This design was run with modified .lib files in place of the original ASAP7 PDK's. Gate delays, capacitances and power were changed (see the excerpt below), so these are not the results of the original ASAP7. The PDK's .lef, .gds and wire RC files are unchanged.

File: config.mk
export PLATFORM = asap7
export DESIGN_NAME = regfile_wb_arbiter_flat
export DESIGN_NICKNAME = d
export VERILOG_FILES = /design/src/rtl/regfile_wb_arbiter_if.sv /design/src/rtl/regfile_wb_arbiter.sv /design/src/flat_wrapper.sv
export SDC_FILE = /design/constraint.sdc
export NUM_CORES = 1
export LEC_CHECK = 0
export ABC_CLOCK_PERIOD_IN_PS = 2570
export BUFFER_PORTS_ARGS = -buffer_cell BUFx2_ASAP7_75t_R
export CAP_MARGIN = 25
export CELL_PAD_IN_SITES_DETAIL_PLACEMENT = 0
export CELL_PAD_IN_SITES_GLOBAL_PLACEMENT = 1
export CORE_MARGIN = 1.2
export CORE_UTILIZATION = 49
export CORNER = WC
export DETAILED_ROUTE_END_ITERATION = 16
export PLACE_DENSITY = 0.95
export RECOVER_POWER = 25
export SLEW_MARGIN = 20
export SYNTH_ARGS = -nofsm -noshare
export SYNTH_HDL_FRONTEND = slang
export SYNTH_SLANG_ARGS = --single-unit
export WC_NLDM_LIB_FILES = /design/modified/asap7sc7p5t_AO_RVT_SS_nldm_211120.lib /design/modified/asap7sc7p5t_INVBUF_RVT_SS_nldm_220122.lib /design/modified/asap7sc7p5t_OA_RVT_SS_nldm_211120.lib /design/modified/asap7sc7p5t_SIMPLE_RVT_SS_nldm_211120.lib /design/modified/asap7sc7p5t_SEQ_RVT_SS_nldm_220123.lib
File: constraint.sdc
# times in ps, capacitances in fF
create_clock -name clk -period 2570 [get_ports clk]
set_input_delay 385.5 -clock clk [delete_from_list [all_inputs] [get_ports clk]]
set_output_delay 385.5 -clock clk [all_outputs]
set_load 0.5 [all_outputs]
File: src/rtl/regfile_wb_arbiter_if.sv
// Writeback request/grant bundle between the ALU, load and JAL link sources and the register-file write arbiter.
// The arbiter side uses the slave modport. The requester/observer side uses the master modport.
interface regfile_wb_arbiter_if #(
    parameter int DATA_W = 32,
    parameter int ADDR_W = 5
) ();
    logic                   alu_valid;
    logic                   alu_ready;
    logic [ADDR_W-1:0]      alu_rd;
    logic [DATA_W-1:0]      alu_data;
    logic                   mem_valid;
    logic                   mem_ready;
    logic [ADDR_W-1:0]      mem_rd;
    logic [DATA_W-1:0]      mem_data;
    logic                   link_valid;
    logic                   link_ready;
    logic [ADDR_W-1:0]      link_rd;
    logic [DATA_W-1:0]      link_data;
    logic                   wb_we;
    logic [ADDR_W-1:0]      wb_rd;
    logic [DATA_W-1:0]      wb_data;
    logic [2**ADDR_W-1:0]   pend_mask;

    modport slave (
        input  alu_valid, alu_rd, alu_data,
        input  mem_valid, mem_rd, mem_data,
        input  link_valid, link_rd, link_data,
        output alu_ready, mem_ready, link_ready,
        output wb_we, wb_rd, wb_data, pend_mask
    );

    modport master (
        output alu_valid, alu_rd, alu_data,
        output mem_valid, mem_rd, mem_data,
        output link_valid, link_rd, link_data,
        input  alu_ready, mem_ready, link_ready,
        input  wb_we, wb_rd, wb_data, pend_mask
    );
endinterface

File: src/rtl/regfile_wb_arbiter.sv
// Three one-entry writeback slots (link > mem/alu round-robin) feeding a registered write port; 2-cycle accept-to-write latency.
// A source's ready drops while its slot waits, its rd is pending, or a higher-priority source targets the same rd this cycle.
module regfile_wb_arbiter #(
    parameter int DATA_W = 32,
    parameter int ADDR_W = 5
) (
    input  logic                  clk,
    input  logic                  rst_n,
    regfile_wb_arbiter_if.slave   bus
);
    localparam int NSRC = 3;
    localparam int NREG = 1 << ADDR_W;
    localparam int ALU  = 0;
    localparam int MEM  = 1;
    localparam int LINK = 2;
    localparam logic LG_ALU = 1'b0;
    localparam logic LG_MEM = 1'b1;

    logic [NSRC-1:0]   in_vld;
    logic [ADDR_W-1:0] in_rd  [NSRC];
    logic [DATA_W-1:0] in_dat [NSRC];

    assign in_vld       = {bus.link_valid, bus.mem_valid, bus.alu_valid};
    assign in_rd[ALU]   = bus.alu_rd;
    assign in_rd[MEM]   = bus.mem_rd;
    assign in_rd[LINK]  = bus.link_rd;
    assign in_dat[ALU]  = bus.alu_data;
    assign in_dat[MEM]  = bus.mem_data;
    assign in_dat[LINK] = bus.link_data;

    logic [NSRC-1:0]   full_q, full_d;
    logic [ADDR_W-1:0] rd_q  [NSRC];
    logic [ADDR_W-1:0] rd_d  [NSRC];
    logic [DATA_W-1:0] dat_q [NSRC];
    logic [DATA_W-1:0] dat_d [NSRC];
    logic              last_q, last_d;
    logic              wb_we_q, wb_we_d;
    logic [ADDR_W-1:0] wb_rd_q, wb_rd_d;
    logic [DATA_W-1:0] wb_dat_q, wb_dat_d;

    logic [NSRC-1:0]   gnt;
    logic [NSRC-1:0]   conflict;
    logic [NSRC-1:0]   rdy;
    logic [NSRC-1:0]   load;
    logic [NREG-1:0]   pend;

    // Link always wins; mem/alu ties go to whichever was not granted last.
    always_comb begin
        gnt = '0;
        if (full_q[LINK]) begin
            gnt[LINK] = 1'b1;
        end else if (full_q[MEM] && full_q[ALU]) begin
            if (last_q == LG_ALU) gnt[MEM] = 1'b1;
            else                  gnt[ALU] = 1'b1;
        end else if (full_q[MEM]) begin
            gnt[MEM] = 1'b1;
        end else if (full_q[ALU]) begin
            gnt[ALU] = 1'b1;
        end
    end

    always_comb begin
        pend = '0;
        for (int s = 0; s < NSRC; s++) begin
            if (full_q[s]) pend[rd_q[s]] = 1'b1;
        end
        if (wb_we_q) pend[wb_rd_q] = 1'b1;
    end

    always_comb begin
        conflict       = '0;
        conflict[MEM]  = in_vld[LINK] && (in_rd[LINK] == in_rd[MEM]) && (in_rd[MEM] != '0);
        conflict[ALU]  = (in_rd[ALU] != '0) &&
                         ((in_vld[LINK] && (in_rd[LINK] == in_rd[ALU])) ||
                          (in_vld[MEM]  && (in_rd[MEM]  == in_rd[ALU])));
        rdy  = '0;
        load = '0;
        for (int s = 0; s < NSRC; s++) begin
            rdy[s]  = (!full_q[s] || gnt[s]) && ((in_rd[s] == '0) || !pend[in_rd[s]]) && !conflict[s];
            load[s] = in_vld[s] && rdy[s] && (in_rd[s] != '0);
        end
    end

    // Drain and refill of the same slot share an edge, so the load wins.
    always_comb begin
        full_d   = full_q;
        rd_d     = rd_q;
        dat_d    = dat_q;
        last_d   = last_q;
        wb_we_d  = |gnt;
        wb_rd_d  = wb_rd_q;
        wb_dat_d = wb_dat_q;
        for (int s = 0; s < NSRC; s++) begin
            if (gnt[s]) begin
                wb_rd_d   = rd_q[s];
                wb_dat_d  = dat_q[s];
                full_d[s] = 1'b0;
            end
            if (load[s]) begin
                full_d[s] = 1'b1;
                rd_d[s]   = in_rd[s];
                dat_d[s]  = in_dat[s];
            end
        end
        if (gnt[MEM])      last_d = LG_MEM;
        else if (gnt[ALU]) last_d = LG_ALU;
    end

    always_ff @(posedge clk or negedge rst_n) begin
        if (!rst_n) begin
            full_q   <= '0;
            last_q   <= LG_ALU;
            wb_we_q  <= 1'b0;
            wb_rd_q  <= '0;
            wb_dat_q <= '0;
            for (int s = 0; s < NSRC; s++) begin
                rd_q[s]  <= '0;
                dat_q[s] <= '0;
            end
        end else begin
            full_q   <= full_d;
            last_q   <= last_d;
            wb_we_q  <= wb_we_d;
            wb_rd_q  <= wb_rd_d;
            wb_dat_q <= wb_dat_d;
            for (int s = 0; s < NSRC; s++) begin
                rd_q[s]  <= rd_d[s];
                dat_q[s] <= dat_d[s];
            end
        end
    end

    assign bus.alu_ready  = rdy[ALU];
    assign bus.mem_ready  = rdy[MEM];
    assign bus.link_ready = rdy[LINK];
    assign bus.wb_we      = wb_we_q;
    assign bus.wb_rd      = wb_rd_q;
    assign bus.wb_data    = wb_dat_q;
    assign bus.pend_mask  = pend;
endmodule

File: src/flat_wrapper.sv
// flat-port wrapper written by rule: the top's interface ports become plain ports
module regfile_wb_arbiter_flat 
#(
    parameter int DATA_W = 32,
    parameter int ADDR_W = 5
)
  (clk, rst_n, bus_alu_valid, bus_alu_rd, bus_alu_data, bus_mem_valid, bus_mem_rd, bus_mem_data, bus_link_valid, bus_link_rd, bus_link_data, bus_alu_ready, bus_mem_ready, bus_link_ready, bus_wb_we, bus_wb_rd, bus_wb_data, bus_pend_mask);
  regfile_wb_arbiter_if #(.DATA_W(DATA_W), .ADDR_W(ADDR_W)) bus_i ();
  input  logic clk;
  input  logic rst_n;
  input wire logic [$bits(bus_i.alu_valid)-1:0] bus_alu_valid;
  input wire logic [$bits(bus_i.alu_rd)-1:0] bus_alu_rd;
  input wire logic [$bits(bus_i.alu_data)-1:0] bus_alu_data;
  input wire logic [$bits(bus_i.mem_valid)-1:0] bus_mem_valid;
  input wire logic [$bits(bus_i.mem_rd)-1:0] bus_mem_rd;
  input wire logic [$bits(bus_i.mem_data)-1:0] bus_mem_data;
  input wire logic [$bits(bus_i.link_valid)-1:0] bus_link_valid;
  input wire logic [$bits(bus_i.link_rd)-1:0] bus_link_rd;
  input wire logic [$bits(bus_i.link_data)-1:0] bus_link_data;
  output wire logic [$bits(bus_i.alu_ready)-1:0] bus_alu_ready;
  output wire logic [$bits(bus_i.mem_ready)-1:0] bus_mem_ready;
  output wire logic [$bits(bus_i.link_ready)-1:0] bus_link_ready;
  output wire logic [$bits(bus_i.wb_we)-1:0] bus_wb_we;
  output wire logic [$bits(bus_i.wb_rd)-1:0] bus_wb_rd;
  output wire logic [$bits(bus_i.wb_data)-1:0] bus_wb_data;
  output wire logic [$bits(bus_i.pend_mask)-1:0] bus_pend_mask;
  assign bus_i.alu_valid = bus_alu_valid;
  assign bus_i.alu_rd = bus_alu_rd;
  assign bus_i.alu_data = bus_alu_data;
  assign bus_i.mem_valid = bus_mem_valid;
  assign bus_i.mem_rd = bus_mem_rd;
  assign bus_i.mem_data = bus_mem_data;
  assign bus_i.link_valid = bus_link_valid;
  assign bus_i.link_rd = bus_link_rd;
  assign bus_i.link_data = bus_link_data;
  assign bus_alu_ready = bus_i.alu_ready;
  assign bus_mem_ready = bus_i.mem_ready;
  assign bus_link_ready = bus_i.link_ready;
  assign bus_wb_we = bus_i.wb_we;
  assign bus_wb_rd = bus_i.wb_rd;
  assign bus_wb_data = bus_i.wb_data;
  assign bus_pend_mask = bus_i.pend_mask;
  regfile_wb_arbiter #(.DATA_W(DATA_W), .ADDR_W(ADDR_W)) u_core (.clk(clk), .rst_n(rst_n), .bus(bus_i));
endmodule
File: asap7_excerpts/config.mk
# Excerpt of asap7/config.mk
# The design's config.mk overrides what is set with ?=.
export DONT_USE_CELLS          = *x1p*_ASAP7* *xp*_ASAP7*
export DONT_USE_CELLS          += SDF* ICG*
export MIN_ROUTING_LAYER       ?= M2
export MIN_CLK_ROUTING_LAYER   ?= M4
export MAX_ROUTING_LAYER       ?= M7
File: asap7_excerpts/tech.lef
# Excerpt of asap7/lef/asap7_tech_1x_201209.lef
LAYER M2
  TYPE ROUTING ;
  DIRECTION HORIZONTAL ;
  WIDTH 0.018 ;
  PITCH 0.045 0.036 ;
END M2
LAYER M3
  TYPE ROUTING ;
  DIRECTION VERTICAL ;
  PITCH 0.036 ;
  WIDTH 0.018 ;
END M3
LAYER M4
  TYPE ROUTING ;
  DIRECTION HORIZONTAL ;
  PITCH 0.048 ;
  WIDTH 0.024 ;
END M4
LAYER M5
  TYPE ROUTING ;
  DIRECTION VERTICAL ;
  PITCH 0.048 ;
  WIDTH 0.024 ;
END M5
LAYER M6
  TYPE ROUTING ;
  DIRECTION HORIZONTAL ;
  PITCH 0.064 ;
  WIDTH 0.032 ;
END M6
LAYER M7
  TYPE ROUTING ;
  DIRECTION VERTICAL ;
  PITCH 0.064 ;
  WIDTH 0.032 ;
  TYPE ROUTING ;
  DIRECTION VERTICAL ;
END M7
# Excerpt of asap7/lef/asap7sc7p5t_28_R_1x_220121a.lef
SITE asap7sc7p5t
  CLASS CORE ;
  SIZE 0.054 BY 0.270 ;
END asap7sc7p5t
File: asap7_excerpts/setRC.tcl
# Excerpt of asap7/setRC.tcl
# kohm/um and fF/um, for estimates until the routed wires are extracted.
set_layer_rc -layer M2 -resistance 4.62311E-02 -capacitance 1.84542E-01
set_layer_rc -layer M3 -resistance 3.63251E-02 -capacitance 1.53955E-01
set_layer_rc -layer M4 -resistance 2.03083E-02 -capacitance 1.89434E-01
set_layer_rc -layer M5 -resistance 1.93005E-02 -capacitance 1.71593E-01
set_layer_rc -layer M6 -resistance 1.18619E-02 -capacitance 1.76146E-01
set_layer_rc -layer M7 -resistance 1.25311E-02 -capacitance 1.47030E-01
set_wire_rc -signal -resistance 3.23151E-02 -capacitance 1.73323E-01
set_wire_rc -clock -resistance 5.13971E-02 -capacitance 1.44549E-01
File: asap7_excerpts/modified/cells.lib
/* modified .lib (not the original values) */
/* Excerpt of the modified library that the flow read. It holds, for a selection of cell families,
   the type with the most instances after synthesis (run 1). Some cells of the worst setup path
   after synthesis (run 1) are included. Some of that path's arcs have their delay table, with only
   the index points near the path's slews and loads. Where several tables fit an arc's edges, the
   slowest sets its delay; tables that set no delay on this path are left out. The other tables are
   samples, cut to their first index points. Units and nominal conditions, the same in each file,
   are given once. Everything else is left out. */
/* /design/modified/asap7sc7p5t_AO_RVT_SS_nldm_211120.lib (modified) */
library (asap7sc7p5t_AO_RVT_SS_nldm_211120) {
  delay_model : table_lookup;
  capacitive_load_unit (1,ff);
  leakage_power_unit : "1pW";
  time_unit : "1ps";
  voltage_unit : "1V";
  nom_voltage : 0.63;
  lu_table_template (delay_template_7x7_x1) {
    variable_1 : input_net_transition;
    variable_2 : total_output_net_capacitance;
  }
  power_lut_template (power_template_7x7_x1) {
    variable_1 : input_transition_time;
    variable_2 : total_output_net_capacitance;
  }
  cell (AO21x1_ASAP7_75t_R) {
    area : 0.08748;
    leakage_power () {
      value : 2600.78;
    }
    pin (Y) {
      direction : output;
      function : "(A1 * A2) + (B)";
      internal_power () {
        related_pin : "B";
        when : "(!A1 * !A2)";
        rise_power (power_template_7x7_x1) {
          index_1 ("5, 10, 20");
          index_2 ("0.72, 1.44");
          values ( \
            "0.0586229, 0.060546", \
            "0.0569247, 0.0589223", \
            "0.0538026, 0.05557" \
          );
        }
      }
    }
    pin (A1) {
      direction : input;
      capacitance : 0.38588;
    }
    pin (A2) {
      direction : input;
      capacitance : 0.396189;
    }
    pin (B) {
      direction : input;
      capacitance : 0.396856;
    }
  }
  cell (AO32x1_ASAP7_75t_R) {
    area : 0.11664;
    pin (Y) {
      direction : output;
      function : "(A1 * A2 * A3) + (B1 * B2)";
      timing () {
        related_pin : "A3";
        timing_sense : positive_unate;
        timing_type : combinational;
        when : "(A1 * A2 * B1 * !B2)";
        cell_fall (delay_template_7x7_x1) {
          index_1 ("10, 20, 40, 80");
          index_2 ("0.72, 1.44");
          values ( \
            "67.5408, 75.339", \
            "71.265, 79.0434", \
            "78.6509, 86.4385", \
            "92.3276, 100.283" \
          );
        }
      }
    }
    pin (A1) {
      direction : input;
      capacitance : 0.350233;
    }
    pin (A2) {
      direction : input;
      capacitance : 0.287141;
    }
    pin (A3) {
      direction : input;
      capacitance : 0.323365;
    }
    pin (B1) {
      direction : input;
      capacitance : 0.311544;
    }
    pin (B2) {
      direction : input;
      capacitance : 0.27982;
    }
  }
}
/* /design/modified/asap7sc7p5t_INVBUF_RVT_SS_nldm_220122.lib (modified) */
library (asap7sc7p5t_INVBUF_RVT_SS_nldm_211120) {
  lu_table_template (delay_template_7x7_x1) {
    variable_1 : input_net_transition;
    variable_2 : total_output_net_capacitance;
  }
  power_lut_template (power_template_7x7_x1) {
    variable_1 : input_transition_time;
    variable_2 : total_output_net_capacitance;
  }
  cell (BUFx2_ASAP7_75t_R) {
    area : 0.0729;
    leakage_power () {
      value : 3828.38;
    }
    pin (Y) {
      direction : output;
      function : "A";
      timing () {
        related_pin : "A";
        timing_sense : positive_unate;
        timing_type : combinational;
        cell_rise (delay_template_7x7_x1) {
          index_1 ("5, 10");
          index_2 ("1.44, 2.88, 5.76");
          values ( \
            "40.2717, 49.0129, 64.9529", \
            "43.4019, 52.1822, 67.9582" \
          );
        }
      }
      internal_power () {
        related_pin : "A";
        rise_power (power_template_7x7_x1) {
          index_1 ("5, 10, 20");
          index_2 ("1.44, 2.88");
          values ( \
            "0.151997, 0.15892", \
            "0.149896, 0.156587", \
            "0.145272, 0.150942" \
          );
        }
      }
    }
    pin (A) {
      direction : input;
      capacitance : 0.45585;
    }
  }
  cell (INVx1_ASAP7_75t_R) {
    area : 0.04374;
    leakage_power () {
      value : 1081.95;
    }
    pin (Y) {
      direction : output;
      function : "!A";
      timing () {
        related_pin : "A";
        timing_sense : negative_unate;
        timing_type : combinational;
        cell_fall (delay_template_7x7_x1) {
          index_1 ("40, 80");
          index_2 ("1.44, 2.88");
          values ( \
            "34.3589, 46.6093", \
            "47.0922, 64.2806" \
          );
        }
      }
    }
    pin (A) {
      direction : input;
      capacitance : 0.497739;
    }
  }
}
/* /design/modified/asap7sc7p5t_OA_RVT_SS_nldm_211120.lib (modified) */
library (asap7sc7p5t_OA_RVT_SS_nldm_211120) {
  lu_table_template (delay_template_7x7_x1) {
    variable_1 : input_net_transition;
    variable_2 : total_output_net_capacitance;
  }
  cell (OA211x2_ASAP7_75t_R) {
    area : 0.11664;
    pin (Y) {
      direction : output;
      function : "(A1 * B * C) + (A2 * B * C)";
      timing () {
        related_pin : "C";
        timing_sense : positive_unate;
        timing_type : combinational;
        when : "(A1 * A2 * B)";
        cell_fall (delay_template_7x7_x1) {
          index_1 ("10, 20, 40, 80");
          index_2 ("1.44, 2.88, 5.76");
          values ( \
            "75.0937, 83.3856, 96.3926", \
            "79.5377, 87.8432, 100.786", \
            "89.3358, 97.5947, 110.598", \
            "109.211, 117.366, 130.373" \
          );
        }
      }
    }
    pin (A1) {
      direction : input;
      capacitance : 0.307712;
    }
    pin (A2) {
      direction : input;
      capacitance : 0.327354;
    }
    pin (B) {
      direction : input;
      capacitance : 0.248161;
    }
    pin (C) {
      direction : input;
      capacitance : 0.255106;
    }
  }
  cell (OA21x2_ASAP7_75t_R) {
    area : 0.10206;
    leakage_power () {
      value : 5091.19;
    }
    pin (Y) {
      direction : output;
      function : "(A1 * B) + (A2 * B)";
    }
    pin (A1) {
      direction : input;
      capacitance : 0.348843;
    }
    pin (A2) {
      direction : input;
      capacitance : 0.369188;
    }
    pin (B) {
      direction : input;
      capacitance : 0.361493;
    }
  }
}
/* /design/modified/asap7sc7p5t_SIMPLE_RVT_SS_nldm_211120.lib (modified) */
library (asap7sc7p5t_SIMPLE_RVT_SS_nldm_211120) {
  lu_table_template (delay_template_7x7_x1) {
    variable_1 : input_net_transition;
    variable_2 : total_output_net_capacitance;
  }
  cell (AND2x2_ASAP7_75t_R) {
    area : 0.08748;
    pin (Y) {
      direction : output;
      function : "(A * B)";
      timing () {
        related_pin : "B";
        timing_sense : positive_unate;
        timing_type : combinational;
        cell_fall (delay_template_7x7_x1) {
          index_1 ("20, 40, 80");
          index_2 ("1.44, 2.88");
          values ( \
            "52.9225, 60.3028", \
            "64.2284, 71.4735", \
            "81.7204, 89.6308" \
          );
        }
      }
    }
    pin (A) {
      direction : input;
      capacitance : 0.362472;
    }
    pin (B) {
      direction : input;
      capacitance : 0.397214;
    }
  }
  cell (AND3x1_ASAP7_75t_R) {
    area : 0.08748;
    leakage_power () {
      value : 2879.9;
    }
    pin (Y) {
      direction : output;
      function : "(A * B * C)";
    }
    pin (A) {
      direction : input;
      capacitance : 0.444421;
    }
    pin (B) {
      direction : input;
      capacitance : 0.414018;
    }
    pin (C) {
      direction : input;
      capacitance : 0.413378;
    }
  }
  cell (NAND2x1_ASAP7_75t_R) {
    area : 0.08748;
    leakage_power () {
      value : 1183.08;
    }
    pin (Y) {
      direction : output;
      function : "(!A) + (!B)";
      timing () {
        related_pin : "A";
        timing_sense : negative_unate;
        timing_type : combinational;
        cell_rise (delay_template_7x7_x1) {
          index_1 ("5, 10, 20");
          index_2 ("0.72, 1.44");
          values ( \
            "22.4933, 29.6257", \
            "24.9641, 32.1576", \
            "30.2801, 37.43" \
          );
        }
      }
    }
    pin (A) {
      direction : input;
      capacitance : 0.952646;
    }
    pin (B) {
      direction : input;
      capacitance : 0.952177;
    }
  }
  cell (NOR2x1_ASAP7_75t_R) {
    area : 0.08748;
    leakage_power () {
      value : 2448.08;
    }
    pin (Y) {
      direction : output;
      function : "(!A * !B)";
      timing () {
        related_pin : "A";
        timing_sense : negative_unate;
        timing_type : combinational;
        cell_rise (delay_template_7x7_x1) {
          index_1 ("5, 10");
          index_2 ("0.72, 1.44, 2.88");
          values ( \
            "17.8492, 23.8013, 35.5757", \
            "19.9383, 25.9346, 37.7573" \
          );
        }
      }
    }
    pin (A) {
      direction : input;
      capacitance : 0.705154;
    }
    pin (B) {
      direction : input;
      capacitance : 0.716741;
    }
  }
  cell (OR2x2_ASAP7_75t_R) {
    area : 0.08748;
    leakage_power () {
      value : 2962.28;
    }
    pin (Y) {
      direction : output;
      function : "(A) + (B)";
    }
    pin (A) {
      direction : input;
      capacitance : 0.392618;
    }
    pin (B) {
      direction : input;
      capacitance : 0.404061;
    }
  }
  cell (OR4x1_ASAP7_75t_R) {
    area : 0.10206;
    pin (Y) {
      direction : output;
      function : "(A) + (B) + (C) + (D)";
      timing () {
        related_pin : "C";
        timing_sense : positive_unate;
        timing_type : combinational;
        cell_fall (delay_template_7x7_x1) {
          index_1 ("20, 40");
          index_2 ("0.72, 1.44, 2.88");
          values ( \
            "71.0277, 78.6592, 90.8784", \
            "75.2109, 82.8364, 95.0701" \
          );
        }
      }
    }
    pin (A) {
      direction : input;
      capacitance : 0.45981;
    }
    pin (B) {
      direction : input;
      capacitance : 0.4232;
    }
    pin (C) {
      direction : input;
      capacitance : 0.419858;
    }
    pin (D) {
      direction : input;
      capacitance : 0.435705;
    }
  }
  cell (TIEHIx1_ASAP7_75t_R) {
    area : 0.04374;
    leakage_power () {
      value : 1.36551;
    }
    pin (H) {
      direction : output;
      function : "1";
    }
  }
  cell (XNOR2x2_ASAP7_75t_R) {
    area : 0.16038;
    leakage_power () {
      value : 5674.33;
    }
    pin (Y) {
      direction : output;
      function : "(A * B) + (!A * !B)";
      timing () {
        related_pin : "A";
        timing_sense : positive_unate;
        timing_type : combinational;
        when : "B";
        cell_rise (delay_template_7x7_x1) {
          index_1 ("5, 10");
          index_2 ("1.44, 2.88, 5.76");
          values ( \
            "38.9933, 46.1896, 58.6234", \
            "40.6116, 47.8104, 60.2454" \
          );
        }
      }
    }
    pin (A) {
      direction : input;
      capacitance : 0.893169;
    }
    pin (B) {
      direction : input;
      capacitance : 0.850203;
    }
  }
}
/* /design/modified/asap7sc7p5t_SEQ_RVT_SS_nldm_220123.lib (modified) */
library (asap7sc7p5t_SEQ_RVT_SS_nldm_220123) {
  lu_table_template (delay_template_7x7) {
    variable_1 : input_net_transition;
    variable_2 : total_output_net_capacitance;
  }
  power_lut_template (passive_power_template_7x1) {
    variable_1 : input_transition_time;
  }
  cell (DFFASRHQNx1_ASAP7_75t_R) {
    area : 0.37908;
    leakage_power () {
      value : 8609.44;
    }
    pin (QN) {
      direction : output;
      function : "IQN";
      timing () {
        related_pin : "CLK";
        timing_sense : non_unate;
        timing_type : rising_edge;
        cell_rise (delay_template_7x7) {
          index_1 ("5, 10");
          index_2 ("0.72, 1.44, 2.88");
          values ( \
            "93.5098, 103.592, 120.31", \
            "95.7938, 105.894, 122.608" \
          );
        }
      }
    }
    pin (CLK) {
      direction : input;
      capacitance : 0.364545;
      internal_power () {
        when : "(!D * !RESETN * !SETN * !QN)";
        rise_power (passive_power_template_7x1) {
          index_1 ("5, 10");
          values ( \
            "0.233495, 0.231766" \
          );
        }
      }
    }
    pin (D) {
      direction : input;
      capacitance : 0.443361;
    }
    pin (RESETN) {
      direction : input;
      capacitance : 0.591381;
    }
    pin (SETN) {
      direction : input;
      capacitance : 0.862184;
    }
    ff (IQN,IQNN) {
      clear : "!SETN";
      clocked_on : "CLK";
      next_state : "!D";
      preset : "!RESETN";
    }
  }
}
The following results are with the modified .lib, not the original.
=== Cells and area after synthesis (run 1), for the excerpt's cell types ===
{| class="wikitable"
|+ Instances and area
! cell !! count !! area of all instances (sq um)
|-
| INVx1 || 179 || 7.829
|-
| DFFASRHQNx1 || 153 || 57.999
|-
| BUFx2 || 141 || 10.279
|-
| AO21x1 || 122 || 10.673
|-
| AND3x1 || 79 || 6.911
|-
| AND2x2 || 76 || 6.648
|-
| NAND2x1 || 71 || 6.211
|-
| OA21x2 || 50 || 5.103
|-
| OR2x2 || 27 || 2.362
|-
| AO32x1 || 23 || 2.683
|-
| OR4x1 || 23 || 2.347
|-
| NOR2x1 || 20 || 1.750
|-
| XNOR2x2 || 12 || 1.925
|-
| OA211x2 || 12 || 1.400
|-
| TIEHIx1 || 1 || 0.044
|-
| other types (27) || 295 || 36.304
|-
| total || 1284 || 160.467
|}

=== Slew, load and delay along the worst setup path after synthesis (run 1) ===
No wires, ideal clock.

* Path kind: input-to-output
* Input arrival: 385.5 ps

{| class="wikitable"
|+ Arc by arc
! cell !! pins !! transitions !! slew at the input (ps) !! load capacitance (fF) !! cell delay (ps) !! arrival at the output (ps)
|-
| BUFx2 || A to Y || rise to rise || 0.0 || 4.24 || 53.4 || 438.9
|-
| INVx1 || A to Y || rise to fall || 59.1 || 2.13 || 47.4 || 486.4
|-
| AND2x2 || B to Y || fall to fall || 51.0 || 1.30 || 68.3 || 554.7
|-
| AO32x1 || A3 to Y || fall to fall || 25.3 || 0.42 || 70.0 || 624.7
|-
| OR4x1 || C to Y || fall to fall || 23.2 || 0.25 || 66.7 || 691.4
|-
| OA211x2 || C to Y || fall to fall || 21.4 || 0.39 || 74.1 || 765.5
|-
| AO22x2 || A2 to Y || fall to fall || 25.2 || 1.90 || 67.5 || 833.1
|-
| BUFx3 || A to Y || fall to fall || 30.4 || 4.31 || 65.8 || 898.9
|-
| BUFx3 || A to Y || fall to fall || 36.4 || 4.00 || 68.3 || 967.2
|-
| OA21x2 || A2 to Y || fall to fall || 35.0 || 0.46 || 54.5 || 1021.7
|-
| BUFx2 || A to Y || fall to fall || 17.3 || 0.50 || 47.8 || 1069.4
|}

* Arrival time: 1069.4 ps
* Data required time: 2184.5 ps
* Slack: 1115.1 ps

The following results are with the modified .lib, not the original.
==> results.json, run 1 <==
{
  "cts_tree": "done",
  "fin_crit_sh_pct": 70.8,
  "r2r-end": "u_core.dat_q[88]$_DFFE_PN0P_",
  "drtAntennaViolNets": 0,
  "critPathLaunch": "u_core.full_q[2]$_DFFE_PN0P_",
  "worstPathRequired_ps": 2185,
  "powerDensity_mw_per_mm2": 1820,
  "worstHoldPathType": "reg2reg",
  "final_hold_viol_count": 0,
  "dieHeight_um": 20.5,
  "drtIter0Drc": 538,
  "netlist_area_um2": 160,
  "maxCapViolations": 0,
  "holdBufCountCts": 0,
  "wl_m4_um": 694,
  "stdcell_area_um2": 175,
  "crit_fanout": 37,
  "vdd_drop_max_mv": 0.686,
  "rsz0062_at_grt": "no",
  "first_global_vias": 11314,
  "clock_skew_ps": 19.6,
  "placed_area_um2": 168,
  "die_x_um": 20.5,
  "start_kind": "register",
  "postCtsSetupRepairBufs": 0,
  "h-tree-depth": 4,
  "core-area_um2": 321,
  "cts_root_buf": "BUFx4",
  "syn_inst": 1284,
  "yosysTopAreaCellShare_pct": 36.1,
  "cts_resized": 0,
  "synth-seq-cells": 153,
  "maxSlewViolCount": 129,
  "synth_largest_area_cell": "DFFASRHQNx1",
  "drt-m2-wl_um": 1330,
  "num_vias": 12982,
  "r2r_cells": 12,
  "cts_buffers": 17,
  "cts.path.max_buffers": 2,
  "dp_hpwl_um": 3110,
  "power_leakage_nw": 3170,
  "worst_pin_slew_ps": 628,
  "routed_wl_um": 4240,
  "worstSetupEndpointType": "primary output",
  "crit_path_end": "bus_link_ready",
  "place_congestion": 0.715,
  "yosysUniqueCellTypes": 42,
  "grt_pass1_wl_um": 6270,
  "synthTopCellsByCount": "INVx1 (179), DFFASRHQNx1 (153), BUFx2 (141)",
  "ys_warn_count": 1,
  "grt_max_degree": 68,
  "wl_per_cell_um": 2.68,
  "rows": 66,
  "worst-r2r-setup-slack_ps": 1144,
  "ys_seq_area_share_pct": 36.1,
  "path_class": "reg2out",
  "drc": 0,
  "relSlewSlack_pct": -96.2,
  "p_sw_w": 0.000112,
  "finalNetCount": 1551,
  "ios": 189,
  "ys_top_cells_by_area": "DFFASRHQNx1 (36%), AO21x1 (6.7%), BUFx2 (6.4%), INVx1 (4.9%), AND3x1 (4.3%)",
  "initial_core_util_pct": 49.9,
  "synthArstFlopShare_pct": 100,
  "yosysMostFrequentCell": "INVx1",
  "antenna_cells": 0,
  "setup_violations": 0,
  "wl_m3_um": 2000,
  "clk_pin_slew_ps": 46,
  "insertion_delay_ps": 218,
  "synthFlopType": "DFFASRHQNx1",
  "viasPerCell": 8.22,
  "fmax_ghz": 0.549,
  "portBuffers": 188,
  "rr_startpoint": "u_core.full_q[2]$_DFFE_PN0P_",
  "gr-total-overflow": 0,
  "seq_power_share_pct": 38.5,
  "fin_crit_ps": 1820,
  "floorplan.die_area_um2": 420,
  "firstDrtPassIters": 6,
  "p_sw_share_pct": 35.3,
  "drive_above_1_share_pct": 33.2,
  "combPwrFrac_pct": 45.3,
  "final.setup.tns_ps": 0,
  "p_int_w": 0.000203,
  "area_growth_pct": 8.92,
  "grt_use_total_pct": 12.0,
  "cts_sinks": 153,
  "arrival_ps": 1435,
  "power.share.clock_pct": 16.3,
  "violations": "max-slew violations",
  "top_layer": "M6",
  "status": "complete, but fails checks",
  "avgSynthCellArea_um2": 0.125
}
==> cell families (layout without fill, tap and decap cells) <==
logic type | Yosys count | count (layout) | synth area share (%)
compound gates | 305 | 305 | 22.3
xor+xnor | 12 | 12 | 1.20
buf+inv | 412 | 424 | 16.8
flops | 153 | 153 | 36.1
other cells | 1 | 153 | 0.0273
simple gates | 401 | 401 | 23.5
==> final cells by class <==
type | count | area [µm²]
tap | 132 | 3.85
clock buffer | 18 | 3.54
sequential | 153 | 58.0
multi-input combinational | 718 | 75.4
inverter | 185 | 8.18
timing repair buffer | 207 | 15.6
clock inverter | 14 | 3.47
fill | 1670 | 147
tie | 153 | 6.69
==> sequential cells by signal (all words and copies together), names as in the netlist <==
signal,flops
u_core.dat_q,96
u_core.bus.wb_data,32
u_core.rd_q,15
u_core.bus.wb_rd,5
u_core.full_q,3
u_core.bus.wb_we,1
u_core.last_q,1
==> cells in the final DEF, fill, tap and decap left out, types with 12 or more instances in the layout <==
cell and count:
AND2x2 76, AND3x1 79, AND4x1 43, AND5x1 26
AO21x1 120, AO22x1 12, AO32x1 23, BUFx10 16
BUFx2 190, BUFx3 12, DFFASRHQNx1 153, INVx1 179
NAND2x1 71, NOR2x1 20, OA211x2 12, OA21x2 50
OA222x2 36, OR2x2 27, OR3x1 14, OR4x1 23
OR5x1 14, TIEHIx1 153, XNOR2x2 12
==> worst min path at each step <==
stage                                  from                                 end  cells after the start
2_1_floorplan   u_core.dat_q[0]$_DFFE_PN0P_   u_core.bus.wb_data[0]$_DFFE_PN0P_                      2
3_3_place_gp   u_core.dat_q[34]$_DFFE_PN0P_        u_core.dat_q[34]$_DFFE_PN0P_                      2
3_5_place_dp   u_core.dat_q[40]$_DFFE_PN0P_        u_core.dat_q[40]$_DFFE_PN0P_                      2
4_1_cts        u_core.dat_q[10]$_DFFE_PN0P_  u_core.bus.wb_data[10]$_DFFE_PN0P_                      2
5_1_grt        u_core.dat_q[20]$_DFFE_PN0P_  u_core.bus.wb_data[20]$_DFFE_PN0P_                      2
6_report       u_core.dat_q[20]$_DFFE_PN0P_  u_core.bus.wb_data[20]$_DFFE_PN0P_                      2
==> per-layer routing <==
| metal | global-route usage, % | up-vias |
|---|---|---|
| M1 | - | 4500 |
| M2 | 26.9 | 6881 |
| M3 | 23.5 | 1350 |
| M4 | 4.79 | 240 |
| M5 | 3.41 | 11 |
| M6 | 0 | 0 |
| M7 | 0 | - |
==> critical path: stages, from the launching register on <==
cell and delay (ps):
DFFASRHQNx1 165, BUFx3 163, INVx1 146, AND5x1 110, OR4x1 83, AO22x1 72
OR4x1 70, OA211x2 80, OAI22x1 28, BUFx3 145, OR2x2 93, BUFx2 54
==> through the flow <==
step	setup slack [ps]	hold slack (ps)	power, W	utilization, %	std cells
2_1_floorplan	1115	135	0.000260	-	1436
3_3_place_gp	973	136	0.000262	52.0	1542
6_report	750	127	0.000318	54.4	1580
4_1_cts	776	126	0.000315	54.4	1578
3_5_place_dp	969	136	0.000265	52.2	1546
5_1_grt	715	131	0.000328	54.4	1580
==> power by group through the flow <==
stage | combinational [W] | clock (W) | sequential [W]
detailed placement | 0.000142 | 0 | 0.000123
floorplan | 0.000148 | 0 | 0.000112
global placement | 0.000139 | 0 | 0.000123
global route | 0.000151 | 0.0000539 | 0.000124
CTS | 0.000142 | 0.0000519 | 0.000121
finish | 0.000144 | 0.0000517 | 0.000122
No activity file was read; power rests on OpenSTA's default activity.
==> run 2, diff against run 1 <==
--- a/config.mk
+++ b/config.mk
@@ -5,16 +5,16 @@
 export SDC_FILE = /design/constraint.sdc
 export NUM_CORES = 1
 export LEC_CHECK = 0
-export ABC_CLOCK_PERIOD_IN_PS = 2570
+export ABC_CLOCK_PERIOD_IN_PS = 1600
 export BUFFER_PORTS_ARGS = -buffer_cell BUFx2_ASAP7_75t_R
 export CAP_MARGIN = 25
 export CELL_PAD_IN_SITES_DETAIL_PLACEMENT = 0
 export CELL_PAD_IN_SITES_GLOBAL_PLACEMENT = 1
 export CORE_MARGIN = 1.2
-export CORE_UTILIZATION = 49
+export CORE_UTILIZATION = 41
 export CORNER = WC
 export DETAILED_ROUTE_END_ITERATION = 16
-export PLACE_DENSITY = 0.95
+export PLACE_DENSITY = 0.86
 export RECOVER_POWER = 25
 export SLEW_MARGIN = 20
 export SYNTH_ARGS = -nofsm -noshare
==> constraint.sdc (replaced) <==
# times in ps, capacitances in fF
create_clock -name clk -period 1600 [get_ports clk]
set_input_delay 240 -clock clk [delete_from_list [all_inputs] [get_ports clk]]
set_output_delay 240 -clock clk [all_outputs]
set_load 0.5 [all_outputs]
The following results are with the modified .lib, not the original.
==> results.json, run 2 (synthesized netlist as in run 1, its figures left out) <==
{
  "drtAntennaViolNets": 0,
  "largest_reg_flops": 96,
  "final_hold_viol_count": 0,
  "stdcell_area_um2": 174,
  "routed_wl_um": 4380,
  "maxCapViolations": 0,
  "holdBufCountCts": 0,
  "holdWs_ps": 74.3,
  "dieHeight_um": 22.2,
  "area_growth_pct": 8.18,
  "num_vias": 13006,
  "setup_violations": 0,
  "rows": 72,
  "cts_root_buf": "BUFx4",
  "cts_tree": "done",
  "finalNetCount": 1551,
  "crit_fanout": 13,
  "pre_cts_slack_ps": 269,
  "clock_skew_ps": 14.3,
  "h-tree-depth": 4,
  "fin_crit_sh_pct": 86.3,
  "viasPerCell": 8.17,
  "cts_sinks": 153,
  "grt_use_total_pct": 10.5,
  "postCtsSetupRepairBufs": 0,
  "worstSetupEndpointType": "primary output",
  "vdd_drop_max_mv": 1.04,
  "wl_m3_um": 2080,
  "grt_pass1_wl_um": 6430,
  "cts.path.max_buffers": 2,
  "first_global_vias": 11373,
  "maxSlewViolCount": 122,
  "drt-m2-wl_um": 1460,
  "drc": 0,
  "placed_area_um2": 168,
  "worstPathRequired_ps": 1360,
  "gr-total-overflow": 0,
  "p_total_w": 0.000513,
  "worstHoldPathType": "in2reg",
  "violations": "max-slew violations",
  "place_congestion": 0.666,
  "insertion_delay_ps": 213,
  "core-area_um2": 383,
  "floorplan.die_area_um2": 492,
  "worst_pin_slew_ps": 600,
  "wl_per_cell_um": 2.75,
  "final.setup.tns_ps": 0,
  "ios": 189,
  "arrival_ps": 1141,
  "cts_resized": 0,
  "drtIter0Drc": 358,
  "status": "complete, but fails checks",
  "finalWorstSetupSlack_ps": 219,
  "start_kind": "register",
  "mostFrequentLayoutCell": "BUFx2",
  "path_class": "reg2out",
  "power_leakage_nw": 3190,
  "dp_hpwl_um": 3160,
  "cts_buffers": 17,
  "fin_crit_ps": 1381,
  "die_x_um": 22.2,
  "grt_max_degree": 63,
  "portBuffers": 188,
  "fmax_ghz": 0.724,
  "firstDrtPassIters": 5,
  "initial_core_util_pct": 41.9,
  "drive_above_1_share_pct": 33.2,
  "final_cell_mix": "BUFx2 (191), INVx1 (179), DFFASRHQNx1 (153), TIEHIx1 (153), AO21x1 (120)",
  "powerDensity_mw_per_mm2": 2950,
  "wl_m4_um": 621,
  "clk_pin_slew_ps": 40,
  "top_register": "u_core.dat_q",
  "antenna_cells": 0,
  "rsz0062_at_grt": "no",
  "relSlewSlack_pct": -87.5
}
[run 2: cell count changes in the layout (fill, tap and decap cells not counted), sizes merged]
cell | before | now
BUF | 225 | 232
CKINVDC | 9 | 0
INV | 190 | 192
[run 2: critical path, cell delays in order, from the launching register on]
cell	delay, ps
DFFASRHQNx1	200
INVx1	129
AND5x1	111
OR4x1	95
AO22x1	81
OR4x1	70
OA211x2	79
OAI22x1	45
OR2x2	63
BUFx2	52
[run 2: worst paths after layout]
check / cells past startpoint / slack (ps) / endpoint / from
setup / recovery: 9 / 219 / bus_link_ready / u_core.rd_q[0]$_DFFE_PN0P_
hold / removal: 2 / 74 / u_core.dat_q[33]$_DFFE_PN0P_ / bus_mem_data[1]
setup reg to reg: 11 / 308 / u_core.dat_q[69]$_DFFE_PN0P_ / u_core.rd_q[0]$_DFFE_PN0P_
hold reg to reg: 2 / 126 / u_core.bus.wb_data[22]$_DFFE_PN0P_ / u_core.dat_q[22]$_DFFE_PN0P_
max in group asynchronous: 2 / 884 / u_core.full_q[0]$_DFFE_PN0P_ / rst_n
min in group asynchronous: 1 / 157 / u_core.dat_q[51]$_DFFE_PN0P_ / rst_n
[run 2: through the flow]
step / utilization (%) / instances
final: 45.3 / 1592
after global routing: 45.3 / 1592
after CTS: 45.2 / 1588
after detailed placement: 43.8 / 1556
after global placement: 43.8 / 1556
after floorplan: - / 1436
[run 2: cell type report]
type	instances	area, µm²
fill	1967	210
multi-input combinational	718	75.4
sequential	153	58.0
timing repair buffer	207	15.7
inverter	185	8.18
tie	153	6.69
clock buffer	25	4.78
tap	144	4.20
clock inverter	7	0.627
[run 2: metal layers]
metal / part of all wire [%] / GRT usage (%)
M2: 33 / 23.2
M3: 47 / 21.1
M4: 14 / 3.75
M5: 5.0 / 3.20
M6: 0.11 / 0
M7: 0 / 0
[run 2: where the power goes]
| part | total, W | switching [W] | internal (W) |
|---|---|---|---|
| clock | 0.0000866 | 0.0000306 | 0.0000558 |
| sequential | 0.000196 | 0.0000379 | 0.000157 |
| combinational | 0.000230 | 0.000106 | 0.000121 |
